`src/rtl/mem_port_arbiter_pkg.sv`:
```
`default_nettype none
// +------------------------------------------------------------------------+
// | mem_port_arbiter_pkg                                                    |
// | Shared types, size encodings and load-extension helper for the arbiter.|
// | Revision: 1.0                                                           |
// +------------------------------------------------------------------------+
package mem_port_arbiter_pkg;

  typedef enum logic [0:0] {IDLE = 1'b0, ACCESS = 1'b1} state_t;
  typedef enum logic [0:0] {FETCH = 1'b0, DATA = 1'b1} req_id_t;

  localparam logic [1:0] c_size_byte  = 2'b01;
  localparam logic [1:0] c_size_word  = 2'b10;
  localparam logic [1:0] c_size_dword = 2'b11;

  localparam int c_default_timeout = 15;

  function automatic logic [63:0] load_extend(input logic [1:0] size, input logic [63:0] raw);
    case (size)
      c_size_byte: load_extend = {56'd0, raw[7:0]};
      c_size_word: load_extend = {32'd0, raw[31:0]};
      default:     load_extend = raw;
    endcase
  endfunction

endpackage
`default_nettype wire

```
`src/rtl/mem_port_arbiter_rr_arb2.sv`:
```
`default_nettype none
// +------------------------------------------------------------------------+
// | rr_arb2                                                                 |
// | Two-requester round-robin arbiter with per-requester masks.            |
// | Revision: 1.0                                                           |
// +------------------------------------------------------------------------+
module rr_arb2
  import mem_port_arbiter_pkg::*;
(
  input  logic    clock,
  input  logic    reset_n,
  input  logic    req_fetch,
  input  logic    req_data,
  input  logic    mask_fetch,
  input  logic    mask_data,
  input  logic    accept,
  output logic    gnt_valid,
  output req_id_t gnt_id
);

  req_id_t r_last_grant;
  logic    w_elig_fetch;
  logic    w_elig_data;

  assign w_elig_fetch = req_fetch & ~mask_fetch;
  assign w_elig_data  = req_data  & ~mask_data;

  always_comb begin
    gnt_valid = w_elig_fetch | w_elig_data;
    gnt_id    = FETCH;
    if (w_elig_fetch && w_elig_data)
      gnt_id = (r_last_grant == FETCH) ? DATA : FETCH;
    else if (w_elig_data)
      gnt_id = DATA;
  end

  // Resetting to FETCH lets the data port win the very first tie.
  always_ff @(posedge clock or negedge reset_n) begin
    if (!reset_n)
      r_last_grant <= FETCH;
    else if (accept && gnt_valid)
      r_last_grant <= gnt_id;
  end

endmodule
`default_nettype wire

```
`src/rtl/mem_port_arbiter.sv`:
```
`default_nettype none
// +------------------------------------------------------------------------+
// | mem_port_arbiter                                                        |
// | Shares one memory port between a fetch and a data requester.           |
// | Revision: 1.0                                                           |
// +------------------------------------------------------------------------+
module mem_port_arbiter
  import mem_port_arbiter_pkg::*;
#(
  parameter int TIMEOUT = c_default_timeout,
  parameter int AW      = 64
) (
  input  logic          clock,
  input  logic          reset_n,
  input  logic          f_req,
  input  logic [AW-1:0] f_addr,
  output logic          f_ack,
  output logic [31:0]   f_rdata,
  input  logic          d_req,
  input  logic          d_we,
  input  logic [1:0]    d_size,
  input  logic [AW-1:0] d_addr,
  input  logic [63:0]   d_wdata,
  output logic          d_ack,
  output logic [63:0]   d_rdata,
  output logic          m_cs,
  output logic          m_we,
  output logic [1:0]    m_size,
  output logic [AW-1:0] m_addr,
  output logic [63:0]   m_wdata,
  input  logic [63:0]   m_rdata,
  input  logic          m_ready,
  output logic          busy,
  output logic          bus_err
);

  localparam int c_cnt_w = (TIMEOUT > 1) ? $clog2(TIMEOUT) : 1;
  localparam logic [c_cnt_w-1:0] c_cnt_last = c_cnt_w'(TIMEOUT - 1);

  state_t               r_state;
  req_id_t              r_id;
  logic                 r_we;
  logic [1:0]           r_size;
  logic [AW-1:0]        r_addr;
  logic [63:0]          r_wdata;
  logic [c_cnt_w-1:0]   r_cnt;
  logic                 w_gnt_valid;
  req_id_t              w_gnt_id;
  logic                 w_done;

  rr_arb2 u_arb (
    .clock      (clock),
    .reset_n    (reset_n),
    .req_fetch  (f_req),
    .req_data   (d_req),
    .mask_fetch (f_ack),
    .mask_data  (d_ack),
    .accept     (r_state == IDLE),
    .gnt_valid  (w_gnt_valid),
    .gnt_id     (w_gnt_id)
  );

  assign w_done  = m_ready || (r_cnt == c_cnt_last);
  assign busy    = (r_state == ACCESS);
  assign m_cs    = busy;
  // Latched fields are cleared on exit so the bus reads zero while idle.
  assign m_we    = r_we;
  assign m_size  = r_size;
  assign m_addr  = r_addr;
  assign m_wdata = r_wdata;

  always_ff @(posedge clock or negedge reset_n) begin
    if (!reset_n) begin
      r_state <= IDLE;
      r_id    <= FETCH;
      r_we    <= 1'b0;
      r_size  <= 2'b00;
      r_addr  <= '0;
      r_wdata <= '0;
      r_cnt   <= '0;
      f_ack   <= 1'b0;
      d_ack   <= 1'b0;
      bus_err <= 1'b0;
      f_rdata <= '0;
      d_rdata <= '0;
    end else begin
      f_ack   <= 1'b0;
      d_ack   <= 1'b0;
      bus_err <= 1'b0;
      case (r_state)
        IDLE: begin
          if (w_gnt_valid) begin
            r_state <= ACCESS;
            r_id    <= w_gnt_id;
            r_cnt   <= '0;
            if (w_gnt_id == DATA) begin
              r_addr  <= d_addr;
              r_we    <= d_we;
              r_size  <= d_size;
              r_wdata <= d_wdata;
            end else begin
              r_addr  <= f_addr;
              r_we    <= 1'b0;
              r_size  <= c_size_word;
              r_wdata <= '0;
            end
          end
        end
        ACCESS: begin
          if (w_done) begin
            r_state <= IDLE;
            r_we    <= 1'b0;
            r_size  <= 2'b00;
            r_addr  <= '0;
            r_wdata <= '0;
            bus_err <= ~m_ready;
            if (r_id == FETCH) begin
              f_ack   <= 1'b1;
              f_rdata <= m_ready ? m_rdata[31:0] : 32'd0;
            end else begin
              d_ack <= 1'b1;
              if (!r_we)
                d_rdata <= m_ready ? load_extend(r_size, m_rdata) : 64'd0;
            end
          end else begin
            r_cnt <= r_cnt + 1'b1;
          end
        end
        default: r_state <= IDLE;
      endcase
    end
  end

endmodule
`default_nettype wire

```
`config.mk`:
```
export PLATFORM = ihp-sg13g2
export DESIGN_NAME = mem_port_arbiter
export DESIGN_NICKNAME = d
export VERILOG_FILES = /design/src/rtl/mem_port_arbiter_pkg.sv /design/src/rtl/mem_port_arbiter_rr_arb2.sv /design/src/rtl/mem_port_arbiter.sv
export SDC_FILE = /design/constraint.sdc
export NUM_CORES = 1
export LEC_CHECK = 0
export BUFFER_PORTS_ARGS = -buffer_cell sg13g2_buf_4
export CAP_MARGIN = 20
export CORE_ASPECT_RATIO = 0.6
export CORE_UTILIZATION = 50
export DETAILED_ROUTE_END_ITERATION = 8
export HOLD_SLACK_MARGIN = 0.02
export PLACE_DENSITY = 0.92
export SLEW_MARGIN = 20
export SYNTH_ARGS = -nofsm -noshare
export SYNTH_HDL_FRONTEND = slang
export SYNTH_HIERARCHICAL = 1
export SYNTH_SLANG_ARGS = --single-unit
```
`constraint.sdc`:
```
create_clock -name clock -period 1.3 [get_ports clock]
set_input_delay 0.26 -clock clock [delete_from_list [all_inputs] [get_ports clock]]
set_output_delay 0.26 -clock clock [all_outputs]
set_load 0.01 [all_outputs]
```
==> flow_summary.json, run 1 <==
{
  "tightest_slew_ns": 0.268,
  "crit_chain": "nand3_1 > o21ai_1 > buf_2 > buf_4 > buf_4 > nand4_1 > o21ai_1",
  "cts_hold_buf": 0,
  "die_x_um": 293,
  "drt_wl_total_um": 65100,
  "max_freq_mhz": 792,
  "overflow": 0,
  "dp_cells": 1726,
  "metal3_length_um": 27800,
  "yosysUniqueCellTypes": 23,
  "fp.dieH_um": 190,
  "antenna_cells": 0,
  "ir_drop_uv": 13300,
  "num_vias": 11200,
  "crit_slowest_cell": "dfrbpq_1",
  "relSlewSlack": 0.893,
  "finClkSkew_ns": 0.0151,
  "start_util": 0.512,
  "syn_nets": 1349,
  "slew_violations": 0,
  "p_per_area_nw_per_um2": 932,
  "grt_max_degree": 9,
  "row_count": 40,
  "synthDominantCellAreaShare": 0.583,
  "nFillCells": 1308,
  "track_usage": 0.147,
  "pin_count": 496,
  "dp_hpwl_um": 49400,
  "preCtsSetupSlack_ns": -0.244,
  "crit_arrival_ns": 1.41,
  "taps": 0,
  "setup-tns-final_ns": 0,
  "yosysTopAreaCell": "dfrbpq_1",
  "clock_latency_ns": 0.29,
  "wl_metal4_um": 3590,
  "place_congestion": 0.626,
  "post-route-period-util": 0.971,
  "dieArea_um2": 55500,
  "synth_warnings": 4,
  "rsz0062_at_grt": "true",
  "grt_first_pass_wirelength_um": 94100,
  "layout_commonest_cell": "buf_4",
  "path_class": "register to register",
  "worst_slack_ns": 0.0373,
  "synthFlopType": "dfrbpq_1",
  "syn_area_um2": 19900,
  "first_iter_violations": 944,
  "mostFrequentLayoutCells": "buf_4, dfrbpq_1, nand2_1",
  "htree_levels": 3,
  "critPathMaxFanout": 8,
  "cts_tree": "built",
  "multi_input_area_um2": 6830,
  "maxCapViolCount": 0,
  "fin_util": 0.786,
  "synth_area_per_cell_um2": 18.4,
  "start_kind": "register",
  "ys_seq_area_frac": 0.583,
  "finish.net_count": 2033,
  "vias_per_cell": 6.31,
  "drv_fanout": 0,
  "drtPass1Iterations": 5,
  "crit_buf_inv": 3,
  "finalHoldViolCount": 0,
  "hold_slack_ns": 0.130,
  "drt-wirelength-per-cell_um": 36.8,
  "status": "finished clean",
  "regArea_um2": 11600,
  "hp-class": "input pin to register",
  "cts_buffers": 39,
  "cts.sinks": 237,
  "p_leak_nw": 888,
  "synthCells": 1085,
  "drive_above_1_share": 0.386,
  "crit_required_ns": 1.44,
  "clock_path_buffers": 3,
  "synth-seq-cells": 237,
  "wl_metal2_um": 33400,
  "endpoint_kind": "register",
  "crit_family": "buffers and inverters",
  "grt_pass1_vias": 11500,
  "antenna_found_initial": 0,
  "drcViolationCount": 0,
  "clk_pin_slew_worst_paths_ns": 0.03,
  "ctsRootBufferMaster": "buf_8",
  "finalNonFillerCells": 1770,
  "fp.coreArea_um2": 38900,
  "io_buffer_count": 495,
  "cp_slowest_stage_delay_ns": 0.19,
  "min_period_ns": 1.26,
  "finalSetupViolCount": 0,
  "yosys-top-cells-area": "dfrbpq_1, o21ai_1, nand2_1",
  "area_growth_pct": 53.3,
  "ant_nets": 0
}
-- per-layer routing --
metal	part of all wire	global-route usage	up-vias
Metal5	0.0041	0.00193	-
Metal4	0.055	0.00967	17
Metal3	0.43	0.225	535
Metal2	0.51	0.367	5366
Metal1	-	-	5247
-- final timing paths --
check | start | end | slack [ns] | cells past startpoint
max | r_cnt[3]$_DFFE_PN0P_ | d_rdata[31]$_DFFE_PN0P_ | 0.04 | 7
min reg2reg | d_rdata[45]$_DFFE_PN0P_ | d_rdata[45]$_DFFE_PN0P_ | 0.30 | 2
min | m_ready | bus_err$_DFF_PN0_ | 0.13 | 2
min in group asynchronous | reset_n | f_rdata[29]$_DFFE_PN0P_ | 0.22 | 1
max reg2reg | r_cnt[3]$_DFFE_PN0P_ | d_rdata[31]$_DFFE_PN0P_ | 0.04 | 7
max in group asynchronous | reset_n | m_addr[18]$_DFFE_PN0P_ | 0.43 | 4
-- Yosys cell counts (all sizes together) (3+ instances only) --
library cell    n
nand2         200
nand3          73
buf            95
and2           43
nor3            3
o21ai         194
xor2            3
mux2           73
dfrbpq        237
inv            64
nand4          56
a21oi           3
a21o           33
-- registers in the layout (all words and copies together) (netlist names) --
register,flops
bus_err,1
busy,1
d_ack,1
d_rdata,64
f_ack,1
f_rdata,32
m_addr,64
m_size,2
m_wdata,64
m_we,1
r_cnt,4
r_id,1
u_arb/r_last_grant,1
-- timing repair --
item,in CTS,in global routing
resized for setup,10,49
endpoints found under the setup margin,30,169
setup buffers,1,1
pin swaps,1,13
-- layout make-up --
type	instances	area share
sequential	237	0.380
clock buffer	42	0.0552
inverter	64	0.0114
timing repair buffer	738	0.330
multi-input combinational	689	0.224
-- kinds of logic (layout without fill, tap and decap cells) --
kind of cell,count (synthesis),count (layout),synth area share
simple gates,382,382,0.162
flops,237,237,0.583
compound gates,230,230,0.111
buf+inv,159,844,0.0755
mux,73,73,0.0665
xor+xnor,4,4,0.00291
-- stage by stage --
stage / power (mW) / area (um2)
final: 28.5 / 30600
after global routing: 29.4 / 30600
after CTS: 28.3 / 30300
after detailed placement: 21.8 / 28600
after global placement: 21.4 / 28600
after floorplan: 16.8 / 19900
-- power by group --
part	switching (mW)	internal, mW
registers	1.00	13.0
logic	3.72	4.42
clock network	2.20	4.14
total	6.92	21.6
Power figures use the tool's default switching activity.
==> inputs of run 2 (changes only) <==
--- a/config.mk
+++ b/config.mk
@@ -5,13 +5,15 @@
 export SDC_FILE = /design/constraint.sdc
 export NUM_CORES = 1
 export LEC_CHECK = 0
+export ABC_AREA = 1
 export BUFFER_PORTS_ARGS = -buffer_cell sg13g2_buf_4
 export CAP_MARGIN = 20
 export CORE_ASPECT_RATIO = 0.6
-export CORE_UTILIZATION = 50
+export CORE_UTILIZATION = 51
+export CTS_BUF_LIST = sg13g2_buf_8
 export DETAILED_ROUTE_END_ITERATION = 8
 export HOLD_SLACK_MARGIN = 0.02
-export PLACE_DENSITY = 0.92
+export PLACE_DENSITY = 0.93
 export SLEW_MARGIN = 20
 export SYNTH_ARGS = -nofsm -noshare
 export SYNTH_HDL_FRONTEND = slang
==> run 2 against run 1 <==
  * Fmax is 0.81% lower
  * First-iteration DRC count is 20% higher
  * Combinational power is 7.5% higher
  * Largest cell class unchanged
  * Critical path type unchanged
  * Core utilization is 1.5 points lower
  * Non-clock buffer count is 16 higher
  * Via count is 4.8% higher
  * Register-to-register slack hardly changed
  * Critical path depth is 2 higher
  * Critical endpoint is now m_addr[48]$_DFFE_PN0P_
  * Total power is 3.1% lower
  * Clock skew is 0.0040 ns higher
==> flow_summary.json, run 2 <==
{
  "synth_compound_area_frac": 0.0815,
  "finClkSkew_ns": 0.0191,
  "fp.dieH_um": 189,
  "internal-power_mw": 20.2,
  "yosys-top-cells-area": "dfrbpq_1, nand2_1, nand2_2",
  "r2r_slack_ns": 0.03,
  "finalSetupViolCount": 0,
  "crit_required_ns": 1.45,
  "drcViolationCount": 0,
  "rr_endpoint": "m_addr[48]$_DFFE_PN0P_",
  "maxCapViolCount": 0,
  "hp-class": "input pin to register",
  "grt_pass1_vias": 11800,
  "finish.net_count": 2133,
  "num_vias": 11700,
  "start_kind": "register",
  "drtPass1Iterations": 5,
  "ys_seq_area_frac": 0.572,
  "antenna_found_initial": 0,
  "whs_path_depth": 3,
  "synthFlopType": "dfrbpq_1",
  "fin_util": 0.771,
  "first_iter_violations": 1131,
  "synthDominantCellAreaShare": 0.572,
  "worst_slack_ns": 0.0270,
  "clk_pin_slew_worst_paths_ns": 0.04,
  "p_leak_nw": 882,
  "io_buffer_count": 495,
  "syn_area_um2": 20300,
  "ctsRootBufferMaster": "buf_8",
  "drt_wl_total_um": 66400,
  "reg2regPathDepth": 9,
  "place_congestion": 0.651,
  "syn_nets": 1438,
  "cts.sinks": 237,
  "slew_violations": 0,
  "synth_comb_area_leader": "simple AND/OR/NAND/NOR gates",
  "antenna_cells": 0,
  "crit_arrival_ns": 1.42,
  "layout_commonest_cell": "buf_4",
  "area_growth_pct": 47.5,
  "ir_drop_uv": 14000,
  "dp_hpwl_um": 50900,
  "power_mw": 27.6,
  "holdPathEnd": "m_wdata[32]$_DFFE_PN0P_",
  "synthTopCellsByCount": "dfrbpq_1, nand2_1, nand2_2",
  "switchingPower_mw": 7.38,
  "row_count": 40,
  "overflow": 0,
  "relSlewSlack": 0.896,
  "synth_most_common_cell": "dfrbpq_1",
  "finalHoldViolCount": 0,
  "path_class": "register to register",
  "track_usage": 0.144,
  "post-route-period-util": 0.979,
  "critPathMaxFanout": 7,
  "grt_max_degree": 9,
  "max_freq_mhz": 786,
  "mostFrequentLayoutCells": "buf_4, dfrbpq_1, nand2_1",
  "synth_area_per_cell_um2": 17.3,
  "power_frac_comb": 0.317,
  "drt-wirelength-per-cell_um": 35.5,
  "cts_buffers": 39,
  "taps": 0,
  "hold_start": "d_wdata[32]",
  "pwr-share-clk": 0.156,
  "dieArea_um2": 55400,
  "swShare": 0.267,
  "htree_levels": 3,
  "endpoint_kind": "register",
  "status": "finished clean",
  "p_per_area_nw_per_um2": 923,
  "rsz0062_at_grt": "true",
  "yosysUniqueCellTypes": 25,
  "vias_per_cell": 6.26,
  "synthCells": 1174,
  "tightest_slew_ns": 0.261,
  "synth-seq-cells": 237,
  "pin_count": 496,
  "drive_above_1_share": 0.432,
  "timing.rr.start": "f_ack$_DFF_PN0_",
  "grt_first_pass_wirelength_um": 92200,
  "clock_path_buffers": 3,
  "synthXorXnorAreaFrac": 0,
  "die_x_um": 292,
  "start_util": 0.522,
  "min_period_ns": 1.27,
  "cts_tree": "built",
  "drv_fanout": 0,
  "fp.coreArea_um2": 38800,
  "yosysTopAreaCell": "dfrbpq_1",
  "ant_nets": 0,
  "power.share.sequential": 0.527,
  "synth_warnings": 4,
  "preCtsSetupSlack_ns": -0.298,
  "synth_simple_gate_area_frac": 0.262,
  "synthMuxAreaShare": 0,
  "clock_latency_ns": 0.28
}
==> run 2: changes by cell type after synthesis, sizes merged, moves of 42 or more <==
cell / before / now
a21oi: 3 / 66
mux2: 73 / 0
o21ai: 194 / 39
nor2: 2 / 92
and2: 43 / 1
nand2: 200 / 347
a22oi: 0 / 64
==> run 2: how the worst max path moves through the flow <==
stage,to,cells after the start,slack [ns],from
6_report,m_addr[48]$_DFFE_PN0P_,9,0.03,f_ack$_DFF_PN0_
5_1_grt,m_addr[48]$_DFFE_PN0P_,9,-0.05,f_ack$_DFF_PN0_
4_1_cts,m_addr[12]$_DFFE_PN0P_,12,0.002,d_ack$_DFF_PN0_
3_5_place_dp,m_addr[12]$_DFFE_PN0P_,12,-0.30,d_req
3_3_place_gp,m_addr[61]$_DFFE_PN0P_,10,-0.08,d_req
2_1_floorplan,m_addr[59]$_DFFE_PN0P_,10,0.16,d_req
==> run 2: power groups by stage <==
stage                     Clock, mW  Sequential (mW)  Combinational (mW)
after floorplan                   0             14.7                3.03
after global placement            0             14.5                8.03
after detailed placement          0             14.5                8.37
after CTS                      4.24             14.5                8.50
after global routing           4.56             14.7                9.29
final                          4.31             14.6                8.75
==> run 2: cell type report <==
type,count,area (um2)
clock buffers,42,991
flip-flops and latches,237,11600
inverters,53,318
repair buffers,754,9990
fillers,1448,8900
multi-input cells,784,7020
==> run 2: critical path, cell delays in order (launching register included) <==
cell,delay [ns]
dfrbpq_1,0.19
inv_2,0.04
nand3_1,0.09
and2_2,0.12
buf_1,0.07
nor2_2,0.07
buf_8,0.10
buf_1,0.17
a22oi_1,0.16
a21oi_1,0.14
==> run 2: kinds of logic after synthesis <==
group,after synthesis
buffers and inverters,153
AOI/OAI and AO/OA,169
DFF,237
and+or+nand+nor,615
==> run 2: what timing repair did <==
item,4_1_cts,5_1_grt
gates cloned,0,0
hold buffers,0,0
hold endpoints to repair,0,0
setup buffers,2,8
gates resized for setup,11,41
pin swaps,7,9
endpoints found under the setup margin,65,129
==> run 2: routing by layer <==
layer	wire length (um)	track usage	share of wire	vias up
Metal5	615	0.00162	0.0093	-
Metal4	4380	0.00628	0.066	37
Metal3	27700	0.224	0.42	598
Metal2	33700	0.358	0.51	5589
Metal1	-	-	-	5478
==> run 2: metrics by stage <==
stage                     instance area, um2  TNS, ns  cells  hold WS, ns
after floorplan                        20300        0   1174        0.265
after CTS                              29700        0   1863        0.133
after global routing                   29900   -0.561   1870        0.131
after detailed placement               28700    -9.12   1819        0.285
final                                  29900        0   1870        0.149
after global placement                 28700    -3.37   1816        0.280
==> inputs of run 3 (changes only) <==
--- a/config.mk
+++ b/config.mk
@@ -13,7 +13,7 @@
 export CTS_BUF_LIST = sg13g2_buf_8
 export DETAILED_ROUTE_END_ITERATION = 8
 export HOLD_SLACK_MARGIN = 0.02
-export PLACE_DENSITY = 0.93
+export PLACE_DENSITY_LB_ADDON = 0.25
 export SLEW_MARGIN = 20
 export SYNTH_ARGS = -nofsm -noshare
 export SYNTH_HDL_FRONTEND = slang
==> run 3 against run 2 <==
  * Clock power fell by 2%
  * Fmax grew 1.6%
  * Clock skew down 0.0087 ns
  * Sequential power is essentially flat
  * Cell count is 0.70% higher
  * Combinational power is 3.2% lower
  * Critical path type unchanged
==> flow_summary.json, run 3 (synthesis results as in run 2) <==
{
  "status": "finished clean",
  "tightest_slew_ns": 0.257,
  "num_vias": 10900,
  "p_per_area_nw_per_um2": 904,
  "io_buffer_count": 495,
  "cts.sinks": 237,
  "rsz0062_at_grt": "true",
  "drt_wl_total_um": 58400,
  "timing.rr.start": "r_cnt[2]$_DFFE_PN0P_",
  "finalNonFillerCells": 1883,
  "place_congestion": 0.635,
  "cts_tree": "built",
  "start_util": 0.522,
  "grt_pass1_vias": 11300,
  "drive_above_1_share": 0.417,
  "dp_cells": 1831,
  "vias_per_cell": 5.77,
  "layout_commonest_cell": "buf_4",
  "finish.net_count": 2146,
  "pwr-share-clk": 0.156,
  "power.share.sequential": 0.532,
  "ir_drop_uv": 32100,
  "post-route-period-util": 0.964,
  "crit_arrival_ns": 1.40,
  "internal-power_mw": 20.3,
  "swShare": 0.254,
  "grt_max_degree": 9,
  "clock_path_buffers": 3,
  "clock_latency_ns": 0.27,
  "cp-startpoint": "r_cnt[2]$_DFFE_PN0P_",
  "antenna_cells": 0,
  "fp.dieH_um": 189,
  "overflow": 0,
  "min_period_ns": 1.25,
  "crit_required_ns": 1.44,
  "antenna_found_initial": 0,
  "rr_endpoint": "m_addr[41]$_DFFE_PN0P_",
  "die_x_um": 292,
  "path_class": "register to register",
  "dieArea_um2": 55400,
  "start_kind": "register",
  "p_leak_nw": 849,
  "slew_violations": 0,
  "power_frac_comb": 0.312,
  "dp_hpwl_um": 48600,
  "clk_pin_slew_worst_paths_ns": 0.03,
  "hp-class": "input pin to register",
  "htree_levels": 3,
  "crit_end": "m_addr[41]$_DFFE_PN0P_",
  "r2r_slack_ns": 0.05,
  "fin_util": 0.773,
  "drt-wirelength-per-cell_um": 31.0,
  "cts_buffers": 39,
  "track_usage": 0.132,
  "taps": 0,
  "row_count": 40,
  "drv_fanout": 0,
  "first_iter_violations": 607,
  "nFillCells": 1586,
  "switchingPower_mw": 6.89,
  "pin_count": 496,
  "critPathMaxFanout": 8,
  "endpoint_kind": "register",
  "reg2regPathDepth": 11,
  "mostFrequentLayoutCells": "buf_4, dfrbpq_1, nand2_1",
  "drtPass1Iterations": 5,
  "drcViolationCount": 0,
  "fp.coreArea_um2": 38800,
  "relSlewSlack": 0.898,
  "area_growth_pct": 48.0,
  "max_freq_mhz": 798,
  "finClkSkew_ns": 0.0104,
  "finalSetupViolCount": 0,
  "ant_nets": 0,
  "ctsRootBufferMaster": "buf_8",
  "maxCapViolCount": 0,
  "finalHoldViolCount": 0,
  "grt_first_pass_wirelength_um": 84700
}
[run 3: how the worst min path moves through the flow]
stage | slack [ns] | cells after the start | from | endpoint
after global placement | 0.28 | 2 | f_rdata[8]$_DFFE_PN0P_ | f_rdata[8]$_DFFE_PN0P_
after detailed placement | 0.28 | 2 | d_rdata[21]$_DFFE_PN0P_ | d_rdata[21]$_DFFE_PN0P_
after global routing | 0.12 | 3 | d_wdata[43] | m_wdata[43]$_DFFE_PN0P_
final | 0.15 | 3 | d_wdata[26] | m_wdata[26]$_DFFE_PN0P_
after CTS | 0.13 | 3 | d_wdata[7] | m_wdata[7]$_DFFE_PN0P_
after floorplan | 0.27 | 2 | u_arb/r_last_grant$_DFFE_PN0P_ | u_arb/r_last_grant$_DFFE_PN0P_
[run 3: layer usage]
| metal | GRT usage | vias up | routed length [um] |
|---|---|---|---|
| Metal2 | 0.323 | 5125 | 30800 |
| Metal3 | 0.215 | 246 | 25900 |
| Metal5 | 0.000873 | - | 115 |
| Metal4 | 0.000775 | 6 | 1510 |
| Metal1 | - | 5494 | - |
[run 3: worst max-delay path, cell delays in order, from the launching register on]
cell and delay (ns):
dfrbpq_2 0.20, nand2_1 0.06, nor2b_1 0.08, nand2_2 0.10, nand3_1 0.08, buf_8 0.10
buf_4 0.12, buf_8 0.08, buf_2 0.10, buf_1 0.08, nor2_1 0.04, a21oi_1 0.08
[run 3: area by class of cell]
class / instances / area, um2 / area share
Inverter: 53 / 314 / 0.0105
Multi-Input combinational cell: 784 / 6980 / 0.233
Sequential cell: 237 / 11600 / 0.387
Timing Repair Buffer: 767 / 10100 / 0.337
Clock buffer: 42 / 991 / 0.0330
[run 3: power groups by stage]
stage | registers [mW] | clock network, mW | logic (mW)
after CTS | 14.4 | 4.23 | 8.39
after floorplan | 14.7 | 0 | 3.03
final | 14.4 | 4.23 | 8.47
after detailed placement | 14.5 | 0 | 8.37
after global routing | 14.6 | 4.52 | 9.07
after global placement | 14.4 | 0 | 8.14
[run 3: stage by stage]
step	setup WS, ns	total power, mW	hold slack [ns]	cell area (um2)	TNS (ns)
floorplan	0.159	17.7	0.265	20300	0
global placement	-0.0210	22.6	0.279	28800	-0.427
detailed placement	-0.186	22.9	0.282	28800	-3.20
CTS	0.00418	27.1	0.131	29800	0
global route	-0.0104	28.2	0.123	30000	-0.0545
finish	0.0471	27.1	0.155	30000	0
[run 3: timing repair]
item	4_1_cts	5_1_grt
pin swaps	1	3
hold buffers	0	0
gates resized for setup	7	30
setup buffers	1	9
setup endpoints to repair	35	94
